[config.mk]
export PLATFORM = asap7
export DESIGN_NAME = zpu_irq_ctrl_flat
export DESIGN_NICKNAME = d
export VERILOG_FILES = /design/src/rtl/zpu_irq_pkg.sv /design/src/rtl/zpu_irq_ctrl_if.sv /design/src/rtl/zpu_irq_prio_enc.sv /design/src/rtl/zpu_irq_ctrl.sv /design/src/flat_wrapper.sv
export SDC_FILE = /design/constraint.sdc
export NUM_CORES = 1
export LEC_CHECK = 0
export ABC_AREA = 1
export BUFFER_PORTS_ARGS = -buffer_cell BUFx2_ASAP7_75t_R
export CAP_MARGIN = 40
export CORE_MARGIN = 1.2
export CORE_UTILIZATION = 25
export CORNER = WC
export DETAILED_ROUTE_END_ITERATION = 12
export SYNTH_ARGS = -nofsm -noshare
export SYNTH_HDL_FRONTEND = slang
export SYNTH_HIERARCHICAL = 1
export SYNTH_MINIMUM_KEEP_SIZE = 0
export SYNTH_SLANG_ARGS = --single-unit
[constraint.sdc]
# times in ps, capacitances in fF
create_clock -name clk -period 680 [get_ports clk]
set_input_delay 68 -clock clk [delete_from_list [all_inputs] [get_ports clk]]
set_output_delay 68 -clock clk [all_outputs]
set_load 5 [all_outputs]
[src/rtl/zpu_irq_pkg.sv]
// Shared constants and types for the ZPU vectored interrupt controller.
// Register indices, FSM state encodings and the STATUS word layout.
package zpu_irq_pkg;

  localparam int ID_W = 6;
  localparam int SP_W = 4;

  localparam logic [2:0] REG_ENABLE  = 3'd0;
  localparam logic [2:0] REG_PENDING = 3'd1;
  localparam logic [2:0] REG_VECBASE = 3'd2;
  localparam logic [2:0] REG_CTRL    = 3'd3;
  localparam logic [2:0] REG_STATUS  = 3'd4;

  typedef logic [1:0] irq_state_t;
  localparam irq_state_t ST_IDLE   = 2'd0;
  localparam irq_state_t ST_REQ    = 2'd1;
  localparam irq_state_t ST_ACTIVE = 2'd2;

  localparam int STAT_ID_LSB     = 0;
  localparam int STAT_ACTIVE_BIT = 8;
  localparam int STAT_REQ_BIT    = 9;
  localparam int STAT_LVL_LSB    = 12;

  function automatic logic [31:0] pack_status(input logic [ID_W-1:0] id,
                                              input logic active,
                                              input logic req,
                                              input logic [SP_W-1:0] lvl);
    logic [31:0] w;
    w = 32'd0;
    w[STAT_ID_LSB +: ID_W]  = id;
    w[STAT_ACTIVE_BIT]      = active;
    w[STAT_REQ_BIT]         = req;
    w[STAT_LVL_LSB +: SP_W] = lvl;
    return w;
  endfunction

endpackage

[src/rtl/zpu_irq_ctrl_if.sv]
// Pipelined Wishbone slave bundle for the interrupt controller register port.
interface zpu_irq_ctrl_if;
  logic [4:0]  wb_adr_s;
  logic [31:0] wb_in_s;
  logic [31:0] wb_out_s;
  logic        wb_cyc_s;
  logic        wb_stb_s;
  logic        wb_we_s;
  logic        wb_ack_s;
  logic        wb_stall_s;

  modport slave (
    input  wb_adr_s, wb_in_s, wb_cyc_s, wb_stb_s, wb_we_s,
    output wb_out_s, wb_ack_s, wb_stall_s
  );

  modport master (
    output wb_adr_s, wb_in_s, wb_cyc_s, wb_stb_s, wb_we_s,
    input  wb_out_s, wb_ack_s, wb_stall_s
  );
endinterface

[src/rtl/zpu_irq_prio_enc.sv]
// Lowest-index-wins priority encoder over the interrupt candidate vector.
module zpu_irq_prio_enc
  import zpu_irq_pkg::*;
#(
  parameter int num_irq = 8
) (
  input  logic [num_irq-1:0] req,
  output logic               valid,
  output logic [ID_W-1:0]    id
);

  // Scan from the top down so the lowest asserted index is the last to win.
  always_comb begin
    valid = 1'b0;
    id    = {ID_W{1'b0}};
    for (int i = num_irq - 1; i >= 0; i--) begin
      valid = valid | req[i];
      id    = req[i] ? ID_W'(i) : id;
    end
  end

endmodule

[src/rtl/zpu_irq_ctrl.sv]
// Vectored multi-channel interrupt controller for the pipelined ZPU core.
// Optional nested preemption is enabled by defining ZPU_IRQ_NEST_EN.
module zpu_irq_ctrl
  import zpu_irq_pkg::*;
#(
  parameter int          num_irq     = 8,
  parameter int          pc_bit_size = 25,
  parameter int          vec_shift   = 4,
  parameter logic [31:0] edge_mask   = 32'h0,
  parameter int          nest_depth  = 4
) (
  input  logic                   clk,
  input  logic                   rst,
  zpu_irq_ctrl_if.slave          wb,
  input  logic [num_irq-1:0]     irq_src,
  output logic                   cpu_irq,
  output logic [pc_bit_size-1:0] interuptadr,
  input  logic                   interrutack,
  input  logic                   exitint
);

  localparam logic [num_irq-1:0] EDGE_MASK = edge_mask[num_irq-1:0];

  logic [num_irq-1:0]     sync1_r, sync2_r, prev_r;
  logic [num_irq-1:0]     rise_s, clr_s, pending_nx_s, cand_s;
  logic [num_irq-1:0]     pending_r, enable_r;
  logic [pc_bit_size-1:0] vecbase_r, vec_r, win_vec_s;
  logic                   gie_r;
  logic                   win_valid_s;
  logic [ID_W-1:0]        win_id_s, id_r, active_id_r;
  irq_state_t             state_r;
  logic                   cpu_irq_r, take_s;
  logic                   wb_req_s, wb_wr_s;
  logic [2:0]             reg_idx_s;
  logic                   ack_r;
  logic [31:0]            dout_r, rd_data_s;
  logic [SP_W-1:0]        lvl_s;
  logic                   unused_s;

  function automatic logic [pc_bit_size-1:0] calc_vec(input logic [pc_bit_size-1:0] base,
                                                      input logic [ID_W-1:0] id);
    logic [pc_bit_size-1:0] ext;
    ext = pc_bit_size'(id);
    return base + (ext << vec_shift);
  endfunction

  assign wb_req_s  = wb.wb_cyc_s & wb.wb_stb_s;
  assign wb_wr_s   = wb_req_s & wb.wb_we_s;
  assign reg_idx_s = wb.wb_adr_s[4:2];
  assign take_s    = (state_r == ST_REQ) & interrutack;
  assign rise_s    = sync2_r & ~prev_r;
  assign cand_s    = gie_r ? (pending_r & enable_r) : {num_irq{1'b0}};
  assign win_vec_s = calc_vec(vecbase_r, win_id_s);
  assign unused_s  = ^{wb.wb_adr_s[1:0], wb.wb_in_s};

  zpu_irq_prio_enc #(.num_irq(num_irq)) u_prio (
    .req   (cand_s),
    .valid (win_valid_s),
    .id    (win_id_s)
  );

  // Two-flop synchroniser plus one history stage for rising-edge detection.
  always_ff @(posedge clk or negedge rst) begin
    if (!rst) begin
      sync1_r <= {num_irq{1'b0}};
      sync2_r <= {num_irq{1'b0}};
      prev_r  <= {num_irq{1'b0}};
    end else begin
      sync1_r <= irq_src;
      sync2_r <= sync1_r;
      prev_r  <= sync2_r;
    end
  end

  // Edge bits: clear from software or acknowledge, a new edge always wins.
  always_comb begin
    clr_s = {num_irq{1'b0}};
    for (int i = 0; i < num_irq; i++) begin
      clr_s[i] = take_s && (id_r == ID_W'(i));
    end
    if (wb_wr_s && (reg_idx_s == REG_PENDING)) begin
      clr_s = clr_s | wb.wb_in_s[num_irq-1:0];
    end else begin
      clr_s = clr_s;
    end
    pending_nx_s = (((pending_r & ~clr_s) | rise_s) & EDGE_MASK) | (sync2_r & ~EDGE_MASK);
  end

`ifdef ZPU_IRQ_NEST_EN
  logic [ID_W-1:0] stack_r [nest_depth];
  logic [SP_W-1:0] sp_r;
  logic [ID_W-1:0] pop_id_s;
  logic            push_s, pop_s;

  assign push_s = (state_r == ST_ACTIVE) && !exitint && win_valid_s &&
                  (win_id_s < active_id_r) && (sp_r < SP_W'(nest_depth));
  assign pop_s  = (state_r == ST_ACTIVE) && exitint && (sp_r != {SP_W{1'b0}});
  assign lvl_s  = sp_r;

  // Select the entry on top of the preemption stack.
  always_comb begin
    pop_id_s = {ID_W{1'b0}};
    for (int i = 0; i < nest_depth; i++) begin
      pop_id_s = (sp_r == SP_W'(i + 1)) ? stack_r[i] : pop_id_s;
    end
  end

  // Preemption stack holding interrupted active ids.
  always_ff @(posedge clk or negedge rst) begin
    if (!rst) begin
      sp_r <= {SP_W{1'b0}};
      for (int i = 0; i < nest_depth; i++) stack_r[i] <= {ID_W{1'b0}};
    end else if (pop_s) begin
      sp_r <= sp_r - SP_W'(1);
    end else if (push_s) begin
      sp_r <= sp_r + SP_W'(1);
      for (int i = 0; i < nest_depth; i++) begin
        if (sp_r == SP_W'(i)) stack_r[i] <= active_id_r;
      end
    end
  end
`else
  localparam int unused_nest_depth = nest_depth;
  assign lvl_s = {SP_W{1'b0}};
`endif

  // Configuration registers and pending state.
  always_ff @(posedge clk or negedge rst) begin
    if (!rst) begin
      enable_r  <= {num_irq{1'b0}};
      pending_r <= {num_irq{1'b0}};
      vecbase_r <= {pc_bit_size{1'b0}};
      gie_r     <= 1'b0;
    end else begin
      pending_r <= pending_nx_s;
      if (wb_wr_s && (reg_idx_s == REG_ENABLE))  enable_r  <= wb.wb_in_s[num_irq-1:0];
      if (wb_wr_s && (reg_idx_s == REG_VECBASE)) vecbase_r <= wb.wb_in_s[pc_bit_size-1:0];
      if (wb_wr_s && (reg_idx_s == REG_CTRL))    gie_r     <= wb.wb_in_s[0];
    end
  end

  // Register read multiplexer.
  always_comb begin
    case (reg_idx_s)
      REG_ENABLE:  rd_data_s = 32'(enable_r);
      REG_PENDING: rd_data_s = 32'(pending_r);
      REG_VECBASE: rd_data_s = 32'(vecbase_r);
      REG_CTRL:    rd_data_s = {31'd0, gie_r};
      REG_STATUS:  rd_data_s = pack_status(active_id_r, state_r == ST_ACTIVE, cpu_irq_r, lvl_s);
      default:     rd_data_s = 32'd0;
    endcase
  end

  // Zero-wait-state acknowledge with read data registered alongside it.
  always_ff @(posedge clk or negedge rst) begin
    if (!rst) begin
      ack_r  <= 1'b0;
      dout_r <= 32'd0;
    end else begin
      ack_r <= wb_req_s;
      if (wb_req_s && !wb.wb_we_s) dout_r <= rd_data_s;
    end
  end

  // Request/acknowledge/return handshake with the core; vector frozen in REQ.
  always_ff @(posedge clk or negedge rst) begin
    if (!rst) begin
      state_r     <= ST_IDLE;
      cpu_irq_r   <= 1'b0;
      vec_r       <= {pc_bit_size{1'b0}};
      id_r        <= {ID_W{1'b0}};
      active_id_r <= {ID_W{1'b0}};
    end else begin
      case (state_r)
        ST_IDLE: begin
          if (win_valid_s) begin
            state_r   <= ST_REQ;
            cpu_irq_r <= 1'b1;
            id_r      <= win_id_s;
            vec_r     <= win_vec_s;
          end
        end
        ST_REQ: begin
          if (interrutack) begin
            state_r     <= ST_ACTIVE;
            cpu_irq_r   <= 1'b0;
            active_id_r <= id_r;
          end
        end
        ST_ACTIVE: begin
`ifdef ZPU_IRQ_NEST_EN
          if (pop_s) begin
            active_id_r <= pop_id_s;
          end else if (exitint) begin
            state_r <= ST_IDLE;
          end else if (push_s) begin
            state_r   <= ST_REQ;
            cpu_irq_r <= 1'b1;
            id_r      <= win_id_s;
            vec_r     <= win_vec_s;
          end
`else
          if (exitint) state_r <= ST_IDLE;
`endif
        end
        default: begin
          state_r   <= ST_IDLE;
          cpu_irq_r <= 1'b0;
        end
      endcase
    end
  end

  assign cpu_irq       = cpu_irq_r;
  assign interuptadr   = vec_r;
  assign wb.wb_out_s   = dout_r;
  assign wb.wb_ack_s   = ack_r;
  assign wb.wb_stall_s = 1'b0;

endmodule

[src/flat_wrapper.sv]
// flat-port wrapper written by rule: the top's interface ports become plain ports
module zpu_irq_ctrl_flat import zpu_irq_pkg::*;
#(
  parameter int          num_irq     = 8,
  parameter int          pc_bit_size = 25,
  parameter int          vec_shift   = 4,
  parameter logic [31:0] edge_mask   = 32'h0,
  parameter int          nest_depth  = 4
)
  (clk, rst, irq_src, cpu_irq, interuptadr, interrutack, exitint, wb_wb_adr_s, wb_wb_in_s, wb_wb_cyc_s, wb_wb_stb_s, wb_wb_we_s, wb_wb_out_s, wb_wb_ack_s, wb_wb_stall_s);
  zpu_irq_ctrl_if wb_i ();
  input  logic clk;
  input  logic rst;
  input  logic [num_irq-1:0] irq_src;
  output logic cpu_irq;
  output logic [pc_bit_size-1:0] interuptadr;
  input  logic interrutack;
  input  logic exitint;
  input wire logic [$bits(wb_i.wb_adr_s)-1:0] wb_wb_adr_s;
  input wire logic [$bits(wb_i.wb_in_s)-1:0] wb_wb_in_s;
  input wire logic [$bits(wb_i.wb_cyc_s)-1:0] wb_wb_cyc_s;
  input wire logic [$bits(wb_i.wb_stb_s)-1:0] wb_wb_stb_s;
  input wire logic [$bits(wb_i.wb_we_s)-1:0] wb_wb_we_s;
  output wire logic [$bits(wb_i.wb_out_s)-1:0] wb_wb_out_s;
  output wire logic [$bits(wb_i.wb_ack_s)-1:0] wb_wb_ack_s;
  output wire logic [$bits(wb_i.wb_stall_s)-1:0] wb_wb_stall_s;
  assign wb_i.wb_adr_s = wb_wb_adr_s;
  assign wb_i.wb_in_s = wb_wb_in_s;
  assign wb_i.wb_cyc_s = wb_wb_cyc_s;
  assign wb_i.wb_stb_s = wb_wb_stb_s;
  assign wb_i.wb_we_s = wb_wb_we_s;
  assign wb_wb_out_s = wb_i.wb_out_s;
  assign wb_wb_ack_s = wb_i.wb_ack_s;
  assign wb_wb_stall_s = wb_i.wb_stall_s;
  zpu_irq_ctrl #(.num_irq(num_irq), .pc_bit_size(pc_bit_size), .vec_shift(vec_shift), .edge_mask(edge_mask), .nest_depth(nest_depth)) u_core (.clk(clk), .rst(rst), .wb(wb_i), .irq_src(irq_src), .cpu_irq(cpu_irq), .interuptadr(interuptadr), .interrutack(interrutack), .exitint(exitint));
endmodule
[asap7_excerpts/config.mk]
# From asap7/config.mk (excerpt)
# A value set with ?= is a default, which the design's own settings replace.
export DONT_USE_CELLS          = *x1p*_ASAP7* *xp*_ASAP7*
export DONT_USE_CELLS          += SDF* ICG*
export PLACE_DENSITY ?= 0.60
export MIN_ROUTING_LAYER       ?= M2
export MIN_CLK_ROUTING_LAYER   ?= M4
export MAX_ROUTING_LAYER       ?= M7
[asap7_excerpts/tech.lef]
# From asap7/lef/asap7_tech_1x_201209.lef (excerpt)
LAYER M1
  TYPE ROUTING ;
  DIRECTION VERTICAL ;
  PITCH 0.036 ;
  WIDTH 0.018 ;
END M1
LAYER M2
  TYPE ROUTING ;
  DIRECTION HORIZONTAL ;
  WIDTH 0.018 ;
  PITCH 0.045 0.036 ;
END M2
LAYER M3
  TYPE ROUTING ;
  DIRECTION VERTICAL ;
  PITCH 0.036 ;
  WIDTH 0.018 ;
END M3
LAYER M4
  TYPE ROUTING ;
  DIRECTION HORIZONTAL ;
  PITCH 0.048 ;
  WIDTH 0.024 ;
END M4
LAYER M5
  TYPE ROUTING ;
  DIRECTION VERTICAL ;
  PITCH 0.048 ;
  WIDTH 0.024 ;
END M5
LAYER M6
  TYPE ROUTING ;
  DIRECTION HORIZONTAL ;
  PITCH 0.064 ;
  WIDTH 0.032 ;
END M6
LAYER M7
  TYPE ROUTING ;
  DIRECTION VERTICAL ;
  PITCH 0.064 ;
  WIDTH 0.032 ;
  TYPE ROUTING ;
  DIRECTION VERTICAL ;
END M7
# From asap7/lef/asap7sc7p5t_28_R_1x_220121a.lef (excerpt)
SITE asap7sc7p5t
  CLASS CORE ;
  SIZE 0.054 BY 0.270 ;
END asap7sc7p5t
[asap7_excerpts/setRC.tcl]
# From asap7/setRC.tcl (excerpt)
# kohm/um and fF/um, for estimates until the routed wires are extracted.
set_layer_rc -layer M2 -resistance 4.62311E-02 -capacitance 1.84542E-01
set_layer_rc -layer M3 -resistance 3.63251E-02 -capacitance 1.53955E-01
set_layer_rc -layer M4 -resistance 2.03083E-02 -capacitance 1.89434E-01
set_layer_rc -layer M5 -resistance 1.93005E-02 -capacitance 1.71593E-01
set_layer_rc -layer M6 -resistance 1.18619E-02 -capacitance 1.76146E-01
set_layer_rc -layer M7 -resistance 1.25311E-02 -capacitance 1.47030E-01
set_wire_rc -signal -resistance 3.23151E-02 -capacitance 1.73323E-01
set_wire_rc -clock -resistance 5.13971E-02 -capacitance 1.44549E-01
[asap7_excerpts/cells.lib]
/* An excerpt, not the whole library; the values are those that the flow read. It holds, for a
   selection of cell families, the type with the most total area after synthesis of the first run.
   It also covers part of the worst setup path after synthesis of the first run. Some of that path's
   arcs have their delay table, with only the index points near the path's slews and loads. Where
   several tables fit an arc's edges, the slowest sets its delay; tables that set no delay on this
   path are left out. Further tables are examples, with their first few index points only. Units and
   nominal conditions, the same in each file, are given once. Everything else is left out. */
/* asap7/lib/NLDM/asap7sc7p5t_AO_RVT_SS_nldm_211120.lib.gz */
library (asap7sc7p5t_AO_RVT_SS_nldm_211120) {
  delay_model : table_lookup;
  capacitive_load_unit (1,ff);
  leakage_power_unit : "1pW";
  time_unit : "1ps";
  voltage_unit : "1V";
  input_threshold_pct_fall : 50;
  input_threshold_pct_rise : 50;
  nom_temperature : 100;
  nom_voltage : 0.63;
  output_threshold_pct_fall : 50;
  output_threshold_pct_rise : 50;
  slew_lower_threshold_pct_fall : 10;
  slew_lower_threshold_pct_rise : 10;
  slew_upper_threshold_pct_fall : 90;
  slew_upper_threshold_pct_rise : 90;
  operating_conditions (PVT_0P63V_100C) {
    process : 1;
    temperature : 100;
    voltage : 0.63;
  }
  power_lut_template (power_template_7x7_x1) {
    variable_1 : input_transition_time;
    variable_2 : total_output_net_capacitance;
  }
  cell (AO21x1_ASAP7_75t_R) {
    area : 0.08748;
    leakage_power () {
      value : 1595.57;
    }
    pin (Y) {
      direction : output;
      function : "(A1 * A2) + (B)";
      internal_power () {
        related_pin : "B";
        when : "(!A1 * !A2)";
        rise_power (power_template_7x7_x1) {
          index_1 ("5, 10");
          index_2 ("0.72, 1.44, 2.88");
          values ( \
            "0.0825674, 0.085276, 0.087346", \
            "0.0801757, 0.0829891, 0.0852547" \
          );
        }
      }
    }
    pin (A1) {
      direction : input;
      capacitance : 0.514506;
      rise_capacitance : 0.514506;
      fall_capacitance : 0.50706;
    }
    pin (A2) {
      direction : input;
      capacitance : 0.528252;
      rise_capacitance : 0.528014;
      fall_capacitance : 0.528252;
    }
    pin (B) {
      direction : input;
      capacitance : 0.529141;
      rise_capacitance : 0.525341;
      fall_capacitance : 0.529141;
    }
  }
}
/* asap7/lib/NLDM/asap7sc7p5t_INVBUF_RVT_SS_nldm_220122.lib.gz */
library (asap7sc7p5t_INVBUF_RVT_SS_nldm_211120) {
  lu_table_template (delay_template_7x7_x1) {
    variable_1 : input_net_transition;
    variable_2 : total_output_net_capacitance;
  }
  cell (INVx1_ASAP7_75t_R) {
    area : 0.04374;
    leakage_power () {
      value : 707.158;
    }
    pin (Y) {
      direction : output;
      function : "!A";
      timing () {
        related_pin : "A";
        timing_sense : negative_unate;
        timing_type : combinational;
        cell_fall (delay_template_7x7_x1) {
          index_1 ("20, 40, 80, 160");
          index_2 ("0.72, 1.44, 2.88, 5.76");
          values ( \
            "13.3213, 17.2632, 24.2587, 38.2193", \
            "17.9629, 23.5335, 31.9242, 45.8725", \
            "24.2246, 32.2549, 44.0278, 61.344", \
            "32.7812, 43.8698, 60.0924, 84.6722" \
          );
        }
      }
    }
    pin (A) {
      direction : input;
      capacitance : 0.578766;
      rise_capacitance : 0.578766;
      fall_capacitance : 0.578112;
    }
  }
}
/* asap7/lib/NLDM/asap7sc7p5t_OA_RVT_SS_nldm_211120.lib.gz */
library (asap7sc7p5t_OA_RVT_SS_nldm_211120) {
  lu_table_template (delay_template_7x7_x1) {
    variable_1 : input_net_transition;
    variable_2 : total_output_net_capacitance;
  }
  cell (OAI21x1_ASAP7_75t_R) {
    area : 0.11664;
    pin (Y) {
      direction : output;
      function : "(!A1 * !A2) + (!B)";
      timing () {
        related_pin : "A2";
        timing_sense : negative_unate;
        timing_type : combinational;
        cell_fall (delay_template_7x7_x1) {
          index_1 ("10, 20, 40");
          index_2 ("0.72, 1.44, 2.88");
          values ( \
            "12.3579, 15.5577, 21.8697", \
            "14.9205, 18.25, 24.5321", \
            "18.8855, 22.7291, 29.7873" \
          );
        }
      }
    }
    pin (A1) {
      direction : input;
      capacitance : 1.02824;
      rise_capacitance : 1.02824;
      fall_capacitance : 1.01848;
    }
    pin (A2) {
      direction : input;
      capacitance : 0.874367;
      rise_capacitance : 0.874367;
      fall_capacitance : 0.872499;
    }
    pin (B) {
      direction : input;
      capacitance : 1.16756;
      rise_capacitance : 1.16664;
      fall_capacitance : 1.16756;
    }
  }
}
/* asap7/lib/NLDM/asap7sc7p5t_SEQ_RVT_SS_nldm_220123.lib */
library (asap7sc7p5t_SEQ_RVT_SS_nldm_220123) {
  power_lut_template (passive_power_template_7x1) {
    variable_1 : input_transition_time;
  }
  cell (DFFASRHQNx1_ASAP7_75t_R) {
    area : 0.37908;
    leakage_power () {
      value : 4004.39;
    }
    pin (QN) {
      direction : output;
      function : "IQN";
    }
    pin (CLK) {
      direction : input;
      capacitance : 0.433982;
      rise_capacitance : 0.433982;
      fall_capacitance : 0.433396;
      internal_power () {
        when : "(!D * !RESETN * !SETN * !QN)";
        rise_power (passive_power_template_7x1) {
          index_1 ("5, 10, 20");
          values ( \
            "0.212268, 0.210696, 0.208206" \
          );
        }
      }
    }
    pin (D) {
      direction : input;
      capacitance : 0.527811;
      rise_capacitance : 0.527811;
      fall_capacitance : 0.521693;
    }
    pin (RESETN) {
      direction : input;
      capacitance : 0.704025;
      rise_capacitance : 0.704025;
      fall_capacitance : 0.701066;
    }
    pin (SETN) {
      direction : input;
      capacitance : 1.02641;
      rise_capacitance : 1.02641;
      fall_capacitance : 1.0259;
    }
    ff (IQN,IQNN) {
      clear : "!SETN";
      clocked_on : "CLK";
      next_state : "!D";
      preset : "!RESETN";
    }
  }
}
/* asap7/lib/NLDM/asap7sc7p5t_SIMPLE_RVT_SS_nldm_211120.lib.gz */
library (asap7sc7p5t_SIMPLE_RVT_SS_nldm_211120) {
  lu_table_template (delay_template_7x7_x1) {
    variable_1 : input_net_transition;
    variable_2 : total_output_net_capacitance;
  }
  cell (NAND2x1_ASAP7_75t_R) {
    area : 0.08748;
    pin (Y) {
      direction : output;
      function : "(!A) + (!B)";
      timing () {
        related_pin : "A";
        timing_sense : negative_unate;
        timing_type : combinational;
        cell_rise (delay_template_7x7_x1) {
          index_1 ("10, 20, 40");
          index_2 ("1.44, 2.88, 5.76");
          values ( \
            "21.5823, 30.9931, 49.4975", \
            "25.1208, 34.5319, 53.1347", \
            "32.5429, 42.1174, 60.3528" \
          );
        }
      }
    }
    pin (A) {
      direction : input;
      capacitance : 0.924899;
      rise_capacitance : 0.924899;
      fall_capacitance : 0.89242;
    }
    pin (B) {
      direction : input;
      capacitance : 0.924444;
      rise_capacitance : 0.924352;
      fall_capacitance : 0.924444;
    }
  }
  cell (NOR2x1_ASAP7_75t_R) {
    area : 0.08748;
    leakage_power () {
      value : 1352.53;
    }
    pin (Y) {
      direction : output;
      function : "(!A * !B)";
    }
    pin (A) {
      direction : input;
      capacitance : 0.940205;
      rise_capacitance : 0.913092;
      fall_capacitance : 0.940205;
    }
    pin (B) {
      direction : input;
      capacitance : 0.955654;
      rise_capacitance : 0.955654;
      fall_capacitance : 0.953931;
    }
  }
  cell (XOR2x2_ASAP7_75t_R) {
    area : 0.16038;
    pin (Y) {
      direction : output;
      function : "(A * !B) + (!A * B)";
      timing () {
        related_pin : "A";
        timing_sense : negative_unate;
        timing_type : combinational;
        when : "B";
        cell_fall (delay_template_7x7_x1) {
          index_1 ("20, 40, 80, 160");
          index_2 ("1.44, 2.88, 5.76");
          values ( \
            "43.435, 47.949, 55.7055", \
            "48.8812, 53.4077, 61.191", \
            "56.2571, 60.7803, 68.5184", \
            "66.4639, 71.0301, 78.7995" \
          );
        }
      }
    }
    pin (A) {
      direction : input;
      capacitance : 0.847255;
      rise_capacitance : 0.783507;
      fall_capacitance : 0.847255;
    }
    pin (B) {
      direction : input;
      capacitance : 0.901156;
      rise_capacitance : 0.901156;
      fall_capacitance : 0.893152;
    }
  }
}
### The excerpt's cells in the synthesized netlist of the first run

Cells by type
* DFFASRHQNx1: number 124, total area 47.006 um^2
* AO21x1: number 85, total area 7.436 um^2
* NOR2x1: number 76, total area 6.648 um^2
* INVx1: number 137, total area 5.992 um^2
* NAND2x1: number 30, total area 2.624 um^2
* OAI21x1: number 15, total area 1.750 um^2
* XOR2x2: number 7, total area 1.123 um^2
* other types (31): number 156, total area 16.359 um^2
* all cells: number 630, total area 88.938 um^2

### Worst setup path after synthesis of the first run, arc by arc

OpenSTA, ideal clock, no wires.

* kind: reg2reg
* clock arrival at the launching flip-flop: 0.0 ps

Arc by arc
* DFFASRHQNx1: arc CLK -> QN, transitions rise -> fall, slew at the input 0.0 ps, fanout 3, output load 2.06 fF, arc delay 94.0 ps
* INVx1: arc A -> Y, transitions fall -> rise, slew at the input 51.4 ps, fanout 8, output load 4.38 fF, arc delay 50.5 ps
* AND3x1: arc A -> Y, transitions rise -> rise, slew at the input 71.6 ps, fanout 1, output load 1.11 fF, arc delay 52.6 ps
* INVx2: arc A -> Y, transitions rise -> fall, slew at the input 27.0 ps, fanout 3, output load 1.91 fF, arc delay 15.7 ps
* AOI21x1: arc A2 -> Y, transitions fall -> rise, slew at the input 15.9 ps, fanout 1, output load 0.87 fF, arc delay 18.8 ps
* OAI21x1: arc A2 -> Y, transitions rise -> fall, slew at the input 27.2 ps, fanout 1, output load 0.92 fF, arc delay 17.3 ps
* NAND2x1: arc B -> Y, transitions fall -> rise, slew at the input 19.7 ps, fanout 1, output load 0.89 fF, arc delay 18.5 ps
* AOI21x1: arc A2 -> Y, transitions rise -> fall, slew at the input 24.2 ps, fanout 3, output load 2.17 fF, arc delay 22.3 ps
* NAND2x1: arc A -> Y, transitions fall -> rise, slew at the input 34.6 ps, fanout 2, output load 1.50 fF, arc delay 31.0 ps
* INVx1: arc A -> Y, transitions rise -> fall, slew at the input 36.1 ps, fanout 1, output load 1.40 fF, arc delay 22.0 ps
* FAx1: arc CI -> CON, transitions fall -> rise, slew at the input 22.9 ps, fanout 3, output load 2.01 fF, arc delay 49.8 ps
* INVx1: arc A -> Y, transitions rise -> fall, slew at the input 90.8 ps, fanout 2, output load 1.60 fF, arc delay 35.2 ps
* NAND3x1: arc C -> Y, transitions fall -> rise, slew at the input 37.5 ps, fanout 2, output load 1.38 fF, arc delay 36.7 ps
* AOI21x1: arc A2 -> Y, transitions rise -> fall, slew at the input 42.2 ps, fanout 3, output load 2.56 fF, arc delay 28.5 ps
* NAND3x1: arc A -> Y, transitions fall -> rise, slew at the input 35.7 ps, fanout 2, output load 1.71 fF, arc delay 31.7 ps
* XOR2x2: arc A -> Y, transitions rise -> fall, slew at the input 43.9 ps, fanout 1, output load 0.87 fF, arc delay 47.8 ps
* OAI21x1: arc A2 -> Y, transitions fall -> rise, slew at the input 16.0 ps, fanout 1, output load 0.53 fF, arc delay 16.7 ps

* arrival: 589.1 ps
* data required time: 641.6 ps
* path slack: 52.6 ps

==> results of run 1 <==
==> cells in the mapped netlist (2+ instances only) <==
| master | number |
|---|---|
| AND2x2 | 8 |
| AND3x1 | 27 |
| AND4x1 | 2 |
| AO21x1 | 85 |
| AO221x1 | 5 |
| AO22x1 | 6 |
| AO32x1 | 3 |
| AOI21x1 | 9 |
| AOI22x1 | 3 |
| BUFx2 | 28 |
| BUFx4f | 3 |
| DFFASRHQNx1 | 124 |
| INVx1 | 137 |
| INVx2 | 6 |
| NAND2x1 | 30 |
| NAND2x2 | 5 |
| NAND3x1 | 2 |
| NOR2x1 | 76 |
| NOR2x2 | 3 |
| OA21x2 | 15 |
| OA22x2 | 3 |
| OAI21x1 | 15 |
| OAI22x1 | 6 |
| OR3x1 | 5 |
| TIELOx1 | 2 |
| XNOR2x2 | 3 |
| XOR2x1 | 2 |
| XOR2x2 | 7 |
==> worst paths after layout <==
| check | startpoint | endpoint | slack, ps | cells past startpoint |
|---|---|---|---|---|
| setup / recovery | u_core/gie_r | u_core/interuptadr[23] | 47 | 16 |
| hold / removal | exitint | u_core/state_r[1] | 7 | 4 |
| setup reg to reg | u_core/gie_r | u_core/interuptadr[23] | 47 | 16 |
| hold reg to reg | u_core/sync1_r[5] | u_core/pending_nx_s[5] | 60 | 1 |
| max in group asynchronous | rst | u_core/wb.wb_out_s[14] | 561 | 4 |
| min in group asynchronous | rst | u_core/interuptadr[18] | 21 | 4 |
==> critical path: cells and delay by family (launching register included) <==
family	cells	cell delay, ps
compound gates	5	111
xor+xnor	1	49
fa+ha+maj	1	43
buf+inv	4	114
flops	1	100
simple gates	5	177
==> layout make-up <==
| class | count | area [sq um] | area share (%) |
|---|---|---|---|
| Inverter | 144 | 6.44 | 5.59 |
| Clock inverter | 5 | 0.365 | 0.316 |
| Tap cell | 138 | 4.02 | 3.49 |
| Tie cell | 135 | 5.90 | 5.12 |
| Sequential cell | 124 | 47.0 | 40.8 |
| Timing Repair Buffer | 188 | 13.9 | 12.0 |
| Clock buffer | 26 | 4.67 | 4.05 |
| Multi-Input combinational cell | 328 | 33.0 | 28.6 |
==> per-layer routing <==
metal,track usage (%),share of wire [%]
M7,0,0
M5,1.90,3.7
M4,2.21,8.6
M6,0,0
M2,12.5,42
M3,9.97,46
==> power breakdown <==
group,leakage (nW),internal [mW],switching [mW]
combinational,603,0.121,0.166
sequential,301,0.216,0.0335
clock,98.4,0.111,0.0659
==> cell families after synthesis <==
group / Yosys count / synth area share [%]
adders and majority gates: 2 / 0.377
DFF: 124 / 52.9
other: 3 / 0.148
xor gates and xnor gates: 12 / 2.20
buffers and inverters: 175 / 9.92
AOI/OAI and AO/OA: 152 / 17.5
and+or+nand+nor: 162 / 17.0
==> metrics by stage <==
stage	worst slack, ps	instance area (sq um)	std cells
4_1_cts	23.8	114	1069
3_3_place_gp	36.8	104	974
2_1_floorplan	52.6	94.7	762
6_report	46.5	115	1088
5_1_grt	13.1	115	1088
3_5_place_dp	30.2	104	974
==> what timing repair did <==
| item | 4_1_cts | 5_1_grt |
|---|---|---|
| hold buffers | 64 | 19 |
| setup endpoints to repair | 0 | 3 |
| setup buffers | 0 | 0 |
| hold endpoints to repair | 88 | 24 |
==> flip-flops by register name (all words and copies together) (netlist names) <==
signal               flops
u_core/id_r              6
u_core/wb.wb_out_s      25
u_core/pending_r         8
u_core/gie_r             1
u_core/vecbase_r        25
u_core/pending_nx_s      8
u_core/enable_r          8
u_core/cpu_irq           1
u_core/wb.wb_ack_s       1
u_core/interuptadr      25
u_core/state_r           2
u_core/active_id_r       6
u_core/sync1_r           8
==> impl_metrics.tcl, run 1 <==
set metrics [dict create \
    status "finished clean" \
    final-hold-violation-count 0 \
    wl_mm 1.98 \
    synth_ff_type "DFFASRHQNx1" \
    die_area_sq_um 452 \
    ys_seq_area_share_pct 52.9 \
    syn_area_sq_um 88.9 \
    max_freq_ghz 1.58 \
    powerDensity_mw_per_mm2 6200 \
    hold_ws_ps 6.96 \
    post_drt_wl_per_cell_um 1.82 \
    drive_gt1_share_pct 29.2 \
    slowest_delay_ps 100 \
    cts_root_buffer "BUFx4" \
    setup_violations 0 \
    crit_type "reg -> reg" \
    finalMaxSlewViolations 0 \
    first_iter_violations 148 \
    end_kind "register" \
    crit_path_cell_trace "INVx2 -> AND3x1 -> INVx2 -> AOI21x1 -> OAI21x1 -> NAND2x1 -> AOI21x1 -> NAND2x1 -> INVx1 -> FAx1 -> INVx1 -> NAND3x1 -> AOI21x1 -> NAND3x1 -> XOR2x2 -> OAI21x1" \
    relSlewSlack_pct 18.2 \
    final.setup_skew_ps 7.30 \
    ys_seq_elements 124 \
    worstPathArrival_ps 720 \
    p_total_mw 0.714 \
    fp-row-count 69 \
    peakVddDrop_mv 1.37 \
    num_antenna_cells 0 \
    required_ps 767 \
    nets 991 \
    yosysTopAreaCellShare_pct 52.9 \
    fillers 1696 \
    chipWidth_um 21.3 \
    grt_setup_unrepaired "false" \
    grt_pass1_wl_mm 3.06 \
    cts_tree "built" \
    io_buffers 94 \
    final_cell_mix "BUFx2 (186), INVx1 (136), DFFASRHQNx1 (124), TIEHIx1 (124), AO21x1 (85)" \
    p_leak_nw 1000 \
    crit_slowest_cell "DFFASRHQNx1" \
    cts.clk_slew.worst_paths_ps 21 \
    timing.critical_path.mode_cell "AOI21x1" \
    hpwl_mm 1.49 \
    wl_m2_um 824 \
    tightest_slew_ps 262 \
    post-route-period-util_pct 93.2 \
    final_common_cell "BUFx2" \
    yosysWarnings 34 \
    cts.sink_count 124 \
    synth_top_cell_by_area "DFFASRHQNx1" \
    die_y_um 21.3 \
    hold_class "in -> reg" \
    gp_congestion 0.536 \
    overflow 0 \
    grt_max_degree 44 \
    m4_length_um 170 \
    grt.total_usage_pct 5.39 \
    async_reset_ff_share_pct 100 \
    syn_to_final_growth_pct 29.6 \
    cts.path.max_buffers 2 \
    ios 112 \
    maxCapViolations 0 \
    wl_m3_um 913 \
    start_kind "register" \
    setup-tns-final_ps 0 \
    viasPerCell 5.80 \
    synthCells 630 \
    avgSynthCellArea_sq_um 0.141 \
    postLayoutCoreUtil_pct 32.9 \
    cts_made_buffers 17 \
    drc 0 \
    core_sq_um 350 \
    insertion_delay_ps 124 \
    synth_cell_types 38 \
    vias 6306 \
    start_util_pct 25.4 \
    cts_max_level 4 \
    first_pass_iters 4 \
    cp_max_fo 8 \
    synth_area_leaders "DFFASRHQNx1 (53%), AO21x1 (8.4%), NOR2x1 (7.5%)" \
    ant_nets 0 \
    fin_crit_ps 633 \
    grt_pass1_vias 5813 \
]
No activity file was read; power rests on OpenSTA's default activity.
==> inputs of run 2 (changes only) <==
--- a/config.mk
+++ b/config.mk
@@ -9,9 +9,10 @@
 export BUFFER_PORTS_ARGS = -buffer_cell BUFx2_ASAP7_75t_R
 export CAP_MARGIN = 40
 export CORE_MARGIN = 1.2
-export CORE_UTILIZATION = 25
+export CORE_UTILIZATION = 50
 export CORNER = WC
 export DETAILED_ROUTE_END_ITERATION = 12
+export PLACE_DENSITY = 0.73
 export SYNTH_ARGS = -nofsm -noshare
 export SYNTH_HDL_FRONTEND = slang
 export SYNTH_HIERARCHICAL = 1
==> constraint.sdc (replaced) <==
# times in ps, capacitances in fF
create_clock -name clk -period 680 [get_ports clk]
set_input_delay 136 -clock clk [delete_from_list [all_inputs] [get_ports clk]]
set_output_delay 136 -clock clk [all_outputs]
set_load 5 [all_outputs]
==> run 2 against run 1 <==
Sequential power about the same. Worst setup slack lost 24 ps. Utilization grew 30 points. Combinational power decreased by 3%. Sequential share of layout area grew 2.6 points. Clock skew rose by 1.3 ps. Count of clock-buffer cells in the layout decreased by 7. Register-to-register slack worse by 24 ps. Power decreased by 1.1%. Via count is 6.4% lower. Critical path type unchanged. Largest power group unchanged.
==> impl_metrics.tcl, run 2 (synthesis gave the netlist of run 1 again) <==
set metrics [dict create \
    cts_root_buffer "BUFx4" \
    wl_mm 1.72 \
    cp_max_fo 8 \
    crit_path_cell_trace "INVx1 -> AND3x1 -> INVx1 -> AND3x4 -> INVx2 -> NOR2x2 -> NAND2x1 -> INVx1 -> AOI21x1 -> NOR2x2 -> OAI21x1 -> OA21x2 -> OAI21x1 -> NAND2x2" \
    cts-resized-gates 0 \
    first_iter_violations 145 \
    end_kind "register" \
    peakVddDrop_mv 2.09 \
    max_freq_ghz 1.52 \
    gp_congestion 0.573 \
    powerDensity_mw_per_mm2 6520 \
    viasPerCell 6.13 \
    post-place-cells 931 \
    final-hold-violation-count 0 \
    maxCapViolations 0 \
    cts.clk_slew.worst_paths_ps 23 \
    final_cell_mix "INVx1 (137), DFFASRHQNx1 (124), TIEHIx1 (124)" \
    grt_max_degree 80 \
    status "finished clean" \
    ios 112 \
    r2r_cells 14 \
    cts_max_level 4 \
    vias 5901 \
    finalMaxSlewViolations 0 \
    cts_tree "built" \
    drive_gt1_share_pct 22.3 \
    post-route-period-util_pct 96.7 \
    post_drt_wl_per_cell_um 1.78 \
    chipWidth_um 15.7 \
    first_pass_iters 4 \
    final.setup_skew_ps 8.60 \
    reg2reg_slack_ps 23 \
    crit_start "u_core/gie_r" \
    postCtsHoldBufs 0 \
    r2r_start "u_core/gie_r" \
    grt_pass1_wl_mm 2.78 \
    required_ps 770 \
    grt_pass1_vias 5645 \
    ant_nets 0 \
    drc 0 \
    fin_crit_ps 657 \
    insertion_delay_ps 124 \
    setup-tns-final_ps 0 \
    syn_to_final_growth_pct 21.8 \
    instances_no_fill 963 \
    die_y_um 15.7 \
    hold_path_depth 1 \
    setup_violations 0 \
    fillers 919 \
    start_kind "register" \
    crit_slowest_cell "DFFASRHQNx1" \
    crit_type "reg -> reg" \
    timing.critical_path.mode_cell "INVx1" \
    num_antenna_cells 0 \
    p_leak_nw 925 \
    overflow 0 \
    cts_setup_buffers 0 \
    cts_made_buffers 17 \
    hpwl_mm 1.32 \
    relSlewSlack_pct 20.8 \
    nets 907 \
    cts.sink_count 124 \
    core_sq_um 172 \
    final_common_cell "INVx1" \
    grt.total_usage_pct 8.76 \
    hold_class "in -> reg" \
    r2r_end "u_core/interuptadr[24]" \
    cts.path.max_buffers 2 \
    tightest_slew_ps 253 \
    grt_setup_unrepaired "false" \
    worstPathArrival_ps 748 \
    io_buffers 94 \
    fp-row-count 48 \
    start_util_pct 51.7 \
    endpoint "u_core/interuptadr[24]" \
    die_area_sq_um 248 \
    slowest_delay_ps 93 \
]
## run 2: layer usage
metal | share of wire (%) | wire [um] | track usage, % | vias up
M1 | - | - | - | 2261
M2 | 37 | 639 | 20.0 | 3212
M3 | 47 | 800 | 16.7 | 356
M4 | 11 | 197 | 3.53 | 72
M5 | 4.7 | 81 | 2.98 | 0
M6 | 0 | 0 | 0 | 0
M7 | 0 | 0 | 0 | -
## run 2: how the worst min path moves through the flow
stage	from	to	slack, ps
6_report	irq_src[3]	u_core/sync1_r[3]	12
2_1_floorplan	u_core/sync1_r[0]	u_core/pending_nx_s[0]	67
3_3_place_gp	u_core/pending_nx_s[1]	u_core/pending_r[1]	67
4_1_cts	irq_src[3]	u_core/sync1_r[3]	9
5_1_grt	irq_src[1]	u_core/sync1_r[1]	3
3_5_place_dp	u_core/pending_nx_s[7]	u_core/pending_r[7]	68
## run 2: through the flow
| stage | instance area (sq um) | utilization (%) | setup slack, ps | hold WS [ps] | total power, mW |
|---|---|---|---|---|---|
| 2_1_floorplan | 94.7 | - | 52.6 | 67.2 | 0.480 |
| 3_3_place_gp | 103 | 59.8 | 40.3 | 67.4 | 0.530 |
| 3_5_place_dp | 103 | 59.8 | 28.9 | 67.6 | 0.534 |
| 4_1_cts | 108 | 62.9 | 24.5 | 9.22 | 0.710 |
| 5_1_grt | 108 | 62.9 | 0.333 | 3.42 | 0.733 |
| 6_report | 108 | 62.9 | 22.7 | 12.2 | 0.706 |
## run 2: critical path: cells and delay by family (launching register included)
| family | cells | cell delay [ps] |
|---|---|---|
| compound gates | 4 | 184 |
| buf+inv | 4 | 121 |
| flops | 1 | 93 |
| simple gates | 6 | 224 |
## run 2: area by class of cell
| type | count | area (sq um) | share of cell area, % |
|---|---|---|---|
| clock buffer | 19 | 3.75 | 3.46 |
| clock inverter | 13 | 1.72 | 1.59 |
| inverter | 144 | 6.43 | 5.93 |
| multi-input combinational | 328 | 33.0 | 30.4 |
| sequential | 124 | 47.0 | 43.4 |
| tap | 96 | 2.80 | 2.58 |
| tie | 135 | 5.90 | 5.45 |
| timing repair buffer | 104 | 7.76 | 7.16 |
## run 2: where the power goes
part	total [mW]	switching (mW)	internal (mW)	leakage (nW)
clock	0.176	0.0770	0.0990	99.3
combinational	0.280	0.163	0.116	525
sequential	0.250	0.0339	0.216	301
==> inputs of run 3 (changes only) <==
--- a/config.mk
+++ b/config.mk
@@ -6,15 +6,14 @@
 export NUM_CORES = 1
 export LEC_CHECK = 0
 export ABC_AREA = 1
+export ABC_CLOCK_PERIOD_IN_PS = 680
 export BUFFER_PORTS_ARGS = -buffer_cell BUFx2_ASAP7_75t_R
 export CAP_MARGIN = 40
 export CORE_MARGIN = 1.2
 export CORE_UTILIZATION = 50
 export CORNER = WC
 export DETAILED_ROUTE_END_ITERATION = 12
-export PLACE_DENSITY = 0.73
+export PLACE_DENSITY = 0.74
 export SYNTH_ARGS = -nofsm -noshare
 export SYNTH_HDL_FRONTEND = slang
-export SYNTH_HIERARCHICAL = 1
-export SYNTH_MINIMUM_KEEP_SIZE = 0
 export SYNTH_SLANG_ARGS = --single-unit
==> run 3 against run 2 <==
Area after synthesis fell by 5.1%. Global-route usage fell by 0.40 points. First-iteration DRC count rose by 12%. Worst setup slack improved by 70 ps. Critical endpoint is now u_core.interuptadr[22]. Count of clock-buffer cells in the layout rose by 8. Register-to-register slack improved by 70 ps. Utilization barely moved. Critical path type unchanged. Clock skew fell by 0.94 ps.
==> impl_metrics.tcl, run 3 <==
set metrics [dict create \
    ys_seq_area_share_pct 53.0 \
    first_pass_iters 4 \
    chipWidth_um 15.4 \
    p_total_mw 0.572 \
    nets 863 \
    crit_type "reg -> reg" \
    first_iter_violations 163 \
    syn_to_final_growth_pct 22.2 \
    syn_area_sq_um 84.4 \
    wl_mm 1.59 \
    avgSynthCellArea_sq_um 0.142 \
    die_area_sq_um 237 \
    cts_made_buffers 17 \
    worstPathArrival_ps 671 \
    gp_congestion 0.573 \
    p_switching_mw 0.203 \
    hpwl_mm 1.20 \
    viasPerCell 6.23 \
    synth_cell_types 38 \
    cts_setup_buffers 0 \
    p_clk_share_pct 31.9 \
    drive_gt1_share_pct 21.7 \
    max_freq_ghz 1.70 \
    final-hold-violation-count 0 \
    yosysMostFrequentCell "INVx1" \
    status "finished clean" \
    synthTopCellsByCount "INVx1 (133), DFFASRHQNx1 (118), AO21x1 (77)" \
    io_buffers 94 \
    tightest_slew_ps 250 \
    synth_top_cell_by_area "DFFASRHQNx1" \
    final.setup_skew_ps 7.66 \
    cts_root_buffer "BUFx4" \
    fillers 872 \
    yosysWarnings 1 \
    post-place-cells 885 \
    setup_violations 0 \
    seqPwrFrac_pct 34.8 \
    instances_no_fill 917 \
    setup-tns-final_ps 0 \
    fin_ws_ps 92.7 \
    fin_crit_ps 587 \
    ant_nets 0 \
    cts_tree "built" \
    final_common_cell "INVx1" \
    maxCapViolations 0 \
    grt.total_usage_pct 8.36 \
    grt_pass1_vias 5346 \
    drc 0 \
    synth_area_leaders "DFFASRHQNx1 (53%), AO21x1 (8.0%), INVx1 (6.9%)" \
    cts.path.max_buffers 2 \
    grt_pass1_wl_mm 2.62 \
    finalMaxSlewViolations 0 \
    start_util_pct 51.5 \
    synth_ff_type "DFFASRHQNx1" \
    cp_max_fo 11 \
    final_cell_mix "INVx1 (133), DFFASRHQNx1 (118), TIEHIx1 (118)" \
    ys_seq_elements 118 \
    cts-resized-gates 0 \
    peakVddDrop_mv 1.86 \
    powerDensity_mw_per_mm2 5540 \
    core_sq_um 164 \
    cts_max_level 4 \
    relSlewSlack_pct 21.8 \
    post_drt_wl_per_cell_um 1.73 \
    async_reset_ff_share_pct 100 \
    num_antenna_cells 0 \
    die_y_um 15.4 \
    start_kind "register" \
    hold_class "in -> reg" \
    post-route-period-util_pct 86.4 \
    overflow 0 \
    pwr-share-comb_pct 33.2 \
    yosysTopAreaCellShare_pct 53.0 \
    grt_setup_unrepaired "false" \
    place_ws_ps 96.8 \
    end_kind "register" \
    netSwitchingFraction_pct 35.6 \
    p_leak_nw 966 \
    grt_max_degree 81 \
    synthCells 595 \
    fp-row-count 47 \
    postCtsHoldBufs 0 \
    ios 112 \
    internal_power_mw 0.367 \
    required_ps 764 \
    postLayoutCoreUtil_pct 63.0 \
    cts.sink_count 118 \
    insertion_delay_ps 122 \
    vias 5710 \
    cts.clk_slew.worst_paths_ps 21 \
]
## run 3: final cells by class
type | instances | area, sq um | share of cell area [%]
tie cells | 126 | 5.51 | 5.34
repair buffers | 103 | 7.65 | 7.42
flip-flops and latches | 118 | 44.7 | 43.4
multi-input cells | 307 | 31.0 | 30.1
well taps | 94 | 2.74 | 2.66
inverters | 137 | 6.07 | 5.88
clock buffers | 27 | 5.00 | 4.85
clock inverters | 5 | 0.379 | 0.368
## run 3: logic make-up (layout without fill, tap and decap cells)
group / count (synthesis) / after routing / share of synthesized area, %
buffers and inverters: 168 / 272 / 10.1
xor gates and xnor gates: 8 / 8 / 1.54
DFF: 118 / 118 / 53.0
other: 2 / 126 / 0.104
adders and majority gates: 2 / 2 / 0.397
and+or+nand+nor: 160 / 160 / 18.1
AOI/OAI and AO/OA: 137 / 137 / 16.8
## run 3: worst max-delay path, cell delays in order (launching register included)
cell and delay [ps]:
DFFASRHQNx1 104, INVx3 48, NAND3x1 39, AND2x2 48, NAND2x1 21, OAI21x1 19, NAND2x1 32, NOR2x1 31
NAND2x2 34, AOI21x1 55, NAND2x1 46, XOR2x2 50, AOI21x1 17
## run 3: routing by layer
metal / vias up / GRT usage (%) / wire, um
M1: 2165 / - / -
M6: 0 / 0 / 0
M7: - / 0 / 0
M4: 85 / 3.04 / 158
M5: 2 / 3.02 / 66
M2: 3107 / 19.0 / 590
M3: 351 / 16.1 / 771
## run 3: power by group through the flow
stage	Sequential [mW]	Clock [mW]	Combinational, mW
2_1_floorplan	0.199	0	0.153
3_3_place_gp	0.201	0	0.189
3_5_place_dp	0.202	0	0.191
4_1_cts	0.199	0.185	0.191
5_1_grt	0.201	0.191	0.201
6_report	0.199	0.183	0.190
## run 3: per-stage QoR
| step | hold WS (ps) | area, sq um |
|---|---|---|
| floorplan | 67.2 | 89.8 |
| global placement | 67.3 | 97.7 |
| detailed placement | 67.6 | 97.7 |
| CTS | 10.9 | 103 |
| global route | 6.24 | 103 |
| finish | 14.0 | 103 |
## run 3: final timing paths
check                                              end               from  slack, ps  cells past startpoint
worst max-delay path            u_core.interuptadr[22]       u_core.gie_r         93                     12
worst min-delay path                 u_core.sync1_r[6]         irq_src[6]         14                      1
worst max register to register  u_core.interuptadr[22]       u_core.gie_r         93                     12
worst min register to register  u_core.pending_nx_s[1]  u_core.sync1_r[1]         61                      1
max in group asynchronous       u_core.interuptadr[22]                rst        457                      2
min in group asynchronous          u_core.pending_r[3]                rst         59                      1
